[src/rtl/axi_read_master.sv]
// AXI4 read master: one word-address fetch request becomes one fixed-length INCR burst; each beat returns as a registered pulse.
// Optional beat checking (RRESP, RID, RLAST position) is compiled in with AXI_RD_CHECK_EN.
module axi_read_master #(
  parameter logic [3:0] MASTER_ID = 4'd0,
  parameter int         BURST_LEN = 4
) (
  input  logic        ACLK,
  input  logic        ARESETn,
  input  logic        req_valid,
  input  logic [31:0] req_addr,
  output logic        req_ready,
  output logic        rsp_valid,
  output logic [31:0] rsp_data,
  output logic        rsp_last,
  output logic        rsp_err,
  output logic [3:0]  ARID_M,
  output logic [31:0] ARADDR_M,
  output logic [3:0]  ARLEN_M,
  output logic [2:0]  ARSIZE_M,
  output logic [1:0]  ARBURST_M,
  output logic        ARVALID_M,
  input  logic        ARREADY_M,
  input  logic [3:0]  RID_M,
  input  logic [31:0] RDATA_M,
  input  logic [1:0]  RRESP_M,
  input  logic        RLAST_M,
  input  logic        RVALID_M,
  output logic        RREADY_M
);

  typedef enum logic [1:0] {IDLE, ADDR, DATA} state_t;

  localparam logic [3:0] LAST_BEAT = 4'(BURST_LEN - 1);

  state_t     state;
  logic [3:0] beat_cnt;
  logic       r_hs;
  logic       beat_err;

  assign ARID_M    = MASTER_ID;
  assign ARLEN_M   = LAST_BEAT;
  assign ARSIZE_M  = 3'b010;
  assign ARBURST_M = 2'b01;
  assign req_ready = (state == IDLE);
  assign r_hs      = RVALID_M & RREADY_M;

`ifdef AXI_RD_CHECK_EN
  // The counter only flags a misplaced RLAST; RLAST alone ends the burst.
  assign beat_err = (RRESP_M != 2'b00) || (RID_M != MASTER_ID) ||
                    ( RLAST_M && (beat_cnt != LAST_BEAT)) ||
                    (!RLAST_M && (beat_cnt == LAST_BEAT));
`else
  logic unused_chk;
  assign unused_chk = ^{RID_M, RRESP_M};
  assign beat_err   = 1'b0;
`endif

  always_ff @(posedge ACLK or negedge ARESETn) begin
    if (!ARESETn) begin
      state     <= IDLE;
      ARVALID_M <= 1'b0;
      RREADY_M  <= 1'b0;
      ARADDR_M  <= 32'h0;
      beat_cnt  <= 4'h0;
      rsp_valid <= 1'b0;
      rsp_data  <= 32'h0;
      rsp_last  <= 1'b0;
      rsp_err   <= 1'b0;
    end else begin
      rsp_valid <= 1'b0;
      rsp_last  <= 1'b0;
      rsp_err   <= 1'b0;
      case (state)
        IDLE: begin
          if (req_valid) begin
            ARADDR_M  <= req_addr & 32'hFFFF_FFFC;
            ARVALID_M <= 1'b1;
            state     <= ADDR;
          end
        end
        ADDR: begin
          if (ARREADY_M) begin
            ARVALID_M <= 1'b0;
            RREADY_M  <= 1'b1;
            beat_cnt  <= 4'h0;
            state     <= DATA;
          end
        end
        DATA: begin
          if (r_hs) begin
            rsp_valid <= 1'b1;
            rsp_data  <= RDATA_M;
            rsp_last  <= RLAST_M;
            rsp_err   <= beat_err;
            if (beat_cnt != LAST_BEAT) begin
              beat_cnt <= beat_cnt + 4'h1;
            end
            if (RLAST_M) begin
              RREADY_M <= 1'b0;
              state    <= IDLE;
            end
          end
        end
        default: begin
          ARVALID_M <= 1'b0;
          RREADY_M  <= 1'b0;
          state     <= IDLE;
        end
      endcase
    end
  end

endmodule

[config.mk]
export PLATFORM = asap7
export DESIGN_NAME = axi_read_master
export DESIGN_NICKNAME = d
export VERILOG_FILES = /design/src/rtl/axi_read_master.sv
export SDC_FILE = /design/constraint.sdc
export NUM_CORES = 1
export LEC_CHECK = 0
export ABC_AREA = 1
export BUFFER_PORTS_ARGS = -buffer_cell BUFx4_ASAP7_75t_R
export CAP_MARGIN = 10
export CELL_PAD_IN_SITES_DETAIL_PLACEMENT = 1
export CELL_PAD_IN_SITES_GLOBAL_PLACEMENT = 2
export CORE_ASPECT_RATIO = 1.4
export CORE_MARGIN = 1
export CORE_UTILIZATION = 30
export CORNER = BC
export DETAILED_ROUTE_END_ITERATION = 7
export GPL_ROUTABILITY_DRIVEN = 0
export PLACE_DENSITY = 0.81
export SYNTH_ARGS = -nofsm -noshare
export SYNTH_HDL_FRONTEND = slang
export SYNTH_SLANG_ARGS = --single-unit
export TNS_END_PERCENT = 5
[constraint.sdc]
# times in ps, capacitances in fF
create_clock -name ACLK -period 180 [get_ports ACLK]
set_input_delay 36 -clock ACLK [delete_from_list [all_inputs] [get_ports ACLK]]
set_output_delay 36 -clock ACLK [all_outputs]
set_load 1 [all_outputs]
==> results of run 1 <==
[sequential cells by signal, summed over array words and instances (netlist names)]
name / flops
ARADDR_M: 30
rsp_last: 1
state: 2
rsp_valid: 1
ARVALID_M: 1
RREADY_M: 1
rsp_data: 32
[how the worst max path moves through the flow]
| stage | end | slack (ps) | cells past startpoint |
|---|---|---|---|
| 2_1_floorplan | rsp_data[11] | 12 | 6 |
| 3_3_place_gp | rsp_data[28] | 16 | 6 |
| 3_5_place_dp | rsp_data[29] | 14 | 5 |
| 4_1_cts | req_ready | -6 | 3 |
| 5_1_grt | rsp_data[25] | -3 | 6 |
| 6_report | rsp_data[8] | 2 | 6 |
[metal layers]
layer | track usage | vias to the layer above
M7 | 0 | -
M1 | - | 1251
M4 | 0.0245 | 110
M6 | 0 | 0
M3 | 0.131 | 184
M2 | 0.111 | 1679
M5 | 0.0456 | 0
[logic make-up (layout without fill, tap and decap cells)]
family	after synthesis	count (layout)
buffers and inverters	102	235
other	2	84
and+or+nand+nor	74	74
DFF	68	68
AOI/OAI and AO/OA	68	68
[power groups by stage]
| stage | clock network, mW | logic [mW] | registers (mW) |
|---|---|---|---|
| after floorplan | 0 | 0.798 | 1.15 |
| after global placement | 0 | 1.37 | 1.16 |
| after detailed placement | 0 | 1.38 | 1.17 |
| after CTS | 0.459 | 1.41 | 1.15 |
| after global routing | 0.477 | 1.47 | 1.16 |
| final | 0.449 | 1.40 | 1.14 |
[Yosys cell counts]
cell / n / area [um^2]
NOR2x2: 1 / 0.146
AO21x1: 30 / 2.62
NAND2x2: 1 / 0.146
BUFx4f: 4 / 0.467
TIEHIx1: 1 / 0.0437
NAND2x1: 35 / 3.06
NOR3x1: 2 / 0.321
BUFx6f: 1 / 0.146
OAI21x1: 2 / 0.233
TIELOx1: 1 / 0.0437
NOR2x1: 33 / 2.89
INVx1: 71 / 3.11
DFFASRHQNx1: 68 / 25.8
AND3x1: 2 / 0.175
BUFx3: 3 / 0.262
BUFx12f: 2 / 0.525
OA21x2: 33 / 3.37
INVx3: 1 / 0.0729
AOI21x1: 2 / 0.233
BUFx2: 20 / 1.46
AO22x1: 1 / 0.131
[area by class of cell]
cell class / instances / share of cell area
Sequential cell: 68 / 0.391
Timing Repair Buffer: 148 / 0.228
Multi-Input combinational cell: 142 / 0.202
Tie cell: 84 / 0.0557
Inverter: 72 / 0.0482
Tap cell: 106 / 0.0468
Clock buffer: 15 / 0.0285
[what timing repair did]
action | 4_1_cts | 5_1_grt
pin swaps | 1 | 1
gates resized for setup | 1 | 1
cloned | 0 | 0
setup buffers | 2 | 2
setup endpoints to repair | 1 | 1
==> results by group, run 1 <==
Placement
  • Cell Area, Placed: 63.7 um^2
  • Port buffer count: 134
  • Post-detail-place hpwl: 833 um
  • Placed insts: 616
  • Pre-CTS setup slack: 14.0 ps

Setup path
  • Worst EP arrival: 210 ps
  • Critical path startpoint: state[1]
  • CP bufs+invs: 2
  • Reg2Reg Depth: 6
  • Critical path startpoint category: flip-flop
  • Crit Path Category: reg -> reg
  • Slowest-stage cell, CP: DFFASRHQNx1
  • Critical path capture point type: flip-flop
  • Cell family with most CP delay: flip-flops
  • R2R Setup Slk: 2 ps
  • FF-to-FF End: rsp_data[8]
  • CP max stage delay: 52 ps
  • Reg2reg start: state[1]
  • Crit path cell chain: BUFx3, NOR2x2, NAND2x2, BUFx6f, NAND2x1, OA21x2
  • Critical Path Fanout Max: 20
  • Required time of the critical path: 212 ps

Drt
  • Wl on M2: 344 um
  • Post-route DRC violation count: 0
  • Detail Route Antenna Nets: 0
  • Top Metal Used: M5
  • Via/cell ratio: 5.08
  • 1st-pass router iterations: 3
  • WL/cell: 1.67 um
  • Via count: 3224
  • Routed M3 length: 525 um
  • Violation count after the first detailed-route iteration: 90
  • Final WL: 1060 um
  • WL M4: 72 um

Power
  • Part of the power in the clock network: 0.150
  • Tot Pwr: 2.99 mW
  • Net Sw Frac: 0.309
  • Psw: 925 uW
  • Max VDD drop: 9640 uV
  • Pint: 2.07 mW
  • Power Density: 45400 mW/mm^2
  • Leakage: 32.8 nW
  • Gate power share: 0.468
  • Seq pwr share: 0.382

Clock network
  • CTS buffer count: 9
  • Root buffer cell: BUFx4
  • TritonCTS clock tree: built
  • Hold buffers post-CTS: 0
  • Clk buf depth: 2
  • Clk sinks: 68
  • Worst skew pair latency: 46 ps
  • Clock-pin slew on the worst setup and hold paths: 16 ps
  • CTS HTree Levels: 3

Timing
  • Final Hold Violating Endpoints: 0
  • Worst rel slew slack: 0.525
  • Max Clock Skew: 3.15 ps
  • Setup-failing EPs final: 0
  • Worst setup margin: 1.74 ps
  • FMAX: 5.61 GHz
  • Worst-margin pin slew: 152 ps
  • RSZ-0062 raised after global routing: yes
  • Tmin final: 178 ps
  • Hold slack: 0.502 ps
  • Final Max Slew Viols: 0
  • Setup_tns: 0 ps
  • Tcrit/Tclk final: 0.990

Run
  • Max-Cap Viols: 0

Synthesis
  • YS warnings: 1
  • Post-synthesis cell count: 314
  • Adder-Cell Fraction of Synth Area: 0
  • Largest family of logic cells by synthesized area: simple AND/OR/NAND/NOR gates
  • Cell variety after synth: 21
  • Fraction of the mapped netlist area in simple logic gates: 0.149
  • Sequential area share after synthesis: 0.570
  • Post-synthesis compound-gate area fraction: 0.146
  • Seq cells post-synth: 68
  • Synthesized cell area: 45.2 um^2
  • Post-synthesis xor/xnor area fraction: 0
  • Synth Area per Inst: 0.144 um^2

Floorplan
  • I/O Pins: 159
  • Initial Utilization: 0.306
  • Die H: 16.5 um
  • Die X-Extent: 12.4 um
  • Core Area: 148 um^2
  • Row cnt: 53
  • Die area: 205 um^2

Global routing
  • Pin count of the biggest net entering global routing: 69
  • Overall routing resource usage: 0.0635
  • GRT overflow: 0
  • Vias in the first global route: 3441
  • Global-route wire length before repair: 1610 um

Cells and area
  • Area Overhead vs Synth: 45.9%
  • # fillers: 1001
  • Commonest non-fill, non-tap cell in the layout: BUFx4
  • Fin cells: 635
  • Layout Nets: 601
  • Most frequent cells in the layout: BUFx4 (142), TIEHIx1 (72), INVx1 (71), DFFASRHQNx1 (68), NAND2x1 (35)
  • Share of layout cells above drive strength 1: 0.378
  • Post-Route Utilization: 0.447
  • Reg area: 25.8 um^2
  • Multi-input logic area: 13.3 um^2
  • Final instance area: 66.0 um^2
  • Antenna diodes: 0

Run status
  • Outcome: completed

Worst hold path
  • Hold crit path type: in -> async
No activity file was read; power rests on OpenSTA's default activity.
==> inputs of run 2 (changes only) <==
Settings changed: CELL_PAD_IN_SITES_DETAIL_PLACEMENT 1 to not set, CELL_PAD_IN_SITES_GLOBAL_PLACEMENT 2 to not set, CORE_UTILIZATION 30 to 37, PLACE_DENSITY 0.81 to 0.69.
==> results by group, run 2 (synthesis gave the netlist of run 1 again) <==
Timing
  • Final Hold Violating Endpoints: 0 (unchanged)
  • Setup-failing EPs final: 0 (unchanged)
  • Final Max Slew Viols: 0 (unchanged)
  • Hold slack: 5.62 ps (+5.12 ps)
  • Tmin final: 175 ps (-3.19 ps)
  • Worst rel slew slack: 0.826 (+0.300)
  • Worst setup margin: 4.94 ps (+3.19 ps)
  • FMAX: 5.71 GHz (+1.8%)
  • Setup_tns: 0 ps (unchanged)
  • Worst-margin pin slew: 55.7 ps (-96.1 ps)
  • Max Clock Skew: 2.73 ps (-0.415 ps)
  • RSZ-0062 raised after global routing: yes
  • Tcrit/Tclk final: 0.973 (-0.0177)

Setup path
  • Reg2Reg Depth: 7 (+1)
  • Crit path cell chain: NAND2x1, INVx1, BUFx4
  • Slowest-stage cell, CP: DFFASRHQNx1
  • CP bufs+invs: 2 (unchanged)
  • Crit Path Category: reg -> out
  • Required time of the critical path: 144 ps (-68 ps)
  • CP max stage delay: 47 ps (-6 ps)
  • Cell family with most CP delay: flip-flops
  • Worst EP arrival: 139 ps (-71 ps)
  • Critical path startpoint category: flip-flop
  • Critical path capture point type: output port
  • Stages on worst setup path: 3 (-3)
  • Critical Path Fanout Max: 3 (-85%)

Cells and area
  • Layout Nets: 600 (-0.17%)
  • # fillers: 652 (-35%)
  • Top flop regs: rsp_data: 32 flops, ARADDR_M: 30 flops, state: 2 flops
  • Fin cells: 625 (-1.6%)
  • Largest register FFs: 32 (unchanged)
  • Reg area: 25.8 um^2 (unchanged)
  • Register with the most flip-flops: rsp_data
  • Multi-input logic area: 13.3 um^2 (unchanged)
  • Most frequent cells in the layout: BUFx4 (143), TIEHIx1 (72), INVx1 (71), DFFASRHQNx1 (68), NAND2x1 (35)
  • Area Overhead vs Synth: 45.1%
  • Final instance area: 65.6 um^2 (-0.57%)
  • Post-Route Utilization: 0.545 (+0.0980)
  • Share of layout cells above drive strength 1: 0.378 (unchanged)
  • Commonest non-fill, non-tap cell in the layout: BUFx4
  • Antenna diodes: 0 (unchanged)

Power
  • Net Sw Frac: 0.314 (+0.00445)
  • Gate power share: 0.469 (about the same)
  • Seq pwr share: 0.388 (+0.006)
  • Max VDD drop: 10000 uV (+3.7%)
  • Power Density: 44900 mW/mm^2 (-1.1%)
  • Psw: 923 uW (-0.26%)
  • Tot Pwr: 2.94 mW (-1.7%)
  • Leakage: 32.6 nW (-0.58%)
  • Pint: 2.02 mW (-2.3%)
  • Part of the power in the clock network: 0.144 (-0.006)

Run status
  • Outcome: completed

Placement
  • Pre-CTS setup slack: 12.4 ps (-1.57 ps)
  • Cell Area, Placed: 63.6 um^2 (-0.27%)
  • Port buffer count: 134 (unchanged)
  • Placed insts: 606 (-1.6%)
  • Post-detail-place hpwl: 781 um (-6.3%)

Worst hold path
  • Hold crit path type: in -> async

Drt
  • Routed M3 length: 465 um (-11%)
  • WL/cell: 1.55 um (-7.0%)
  • WL M4: 102 um (+42%)
  • 1st-pass router iterations: 3 (unchanged)
  • Via count: 3168 (-1.7%)
  • Top Metal Used: M5
  • Detail Route Antenna Nets: 0 (unchanged)
  • Wl on M2: 286 um (-17%)
  • Violation count after the first detailed-route iteration: 48 (-47%)
  • Post-route DRC violation count: 0 (unchanged)
  • Final WL: 968 um (-8.5%)
  • Via/cell ratio: 5.07 (-0.16%)

Clock network
  • Clk sinks: 68 (unchanged)
  • Clk buf depth: 2 (unchanged)
  • CTS buffer count: 9 (unchanged)
  • CTS HTree Levels: 3 (unchanged)
  • TritonCTS clock tree: built
  • Clock-pin slew on the worst setup and hold paths: 17 ps (about the same)
  • Root buffer cell: BUFx4
  • Worst skew pair latency: 46 ps (about the same)

Floorplan
  • Row cnt: 48 (-9.4%)
  • Die X-Extent: 11.3 um (-8.3%)
  • I/O Pins: 159 (unchanged)
  • Die H: 15.1 um (-8.7%)
  • Die area: 171 um^2 (-16%)
  • Core Area: 120 um^2 (-18%)
  • Initial Utilization: 0.376 (+0.0693)

Global routing
  • Pin count of the biggest net entering global routing: 34 (-51%)
  • Overall routing resource usage: 0.0722 (+0.00866)
  • Global-route wire length before repair: 1530 um (-4.8%)
  • GRT overflow: 0 (unchanged)
  • Vias in the first global route: 3210 (-6.7%)

Run
  • Max-Cap Viols: 0 (unchanged)
-- run 2: repair_timing --
item	CTS	global route
gates resized for setup	0	1
pin swaps	0	0
setup buffers	2	0
endpoints found under the hold margin	18	0
hold buffers	1	0
endpoints found under the setup margin	1	7
-- run 2: routing by layer --
layer,global-route usage,up-vias
M2,0.128,1586
M4,0.0350,121
M6,0,0
M1,-,1250
M7,0,-
M5,0.0574,0
M3,0.138,211
-- run 2: final cells by class --
class,count,area share
tap,96,0.0427
inverter,72,0.0484
multi-input combinational,142,0.203
sequential,68,0.393
tie,84,0.0560
timing repair buffer,147,0.230
clock buffer,13,0.0240
clock inverter,3,0.00333
-- run 2: path summary, 6_finish.rpt --
path	start	endpoint	slack, ps
setup / recovery	state[0]	req_ready	5
hold / removal	ARESETn	rsp_data[25]	6
setup reg to reg	state[0]	rsp_data[0]	7
hold reg to reg	ARVALID_M	ARVALID_M	38
max in group asynchronous	ARESETn	ARADDR_M[19]	125
min in group ACLK	req_addr[11]	ARADDR_M[11]	6
-- run 2: power by group through the flow --
stage / combinational, mW / clock [mW] / sequential, mW
3_3_place_gp: 1.35 / 0 / 1.16
6_report: 1.38 / 0.423 / 1.14
4_1_cts: 1.39 / 0.431 / 1.14
3_5_place_dp: 1.37 / 0 / 1.17
5_1_grt: 1.45 / 0.449 / 1.16
2_1_floorplan: 0.798 / 0 / 1.15
-- run 2: worst reg2reg max path, delay by kind of cell, from the launching register on --
family | cells | stage delay, ps
AOI/OAI and AO/OA | 1 | 17
and+or+nand+nor | 3 | 48
buffers and inverters | 3 | 48
DFF | 1 | 47
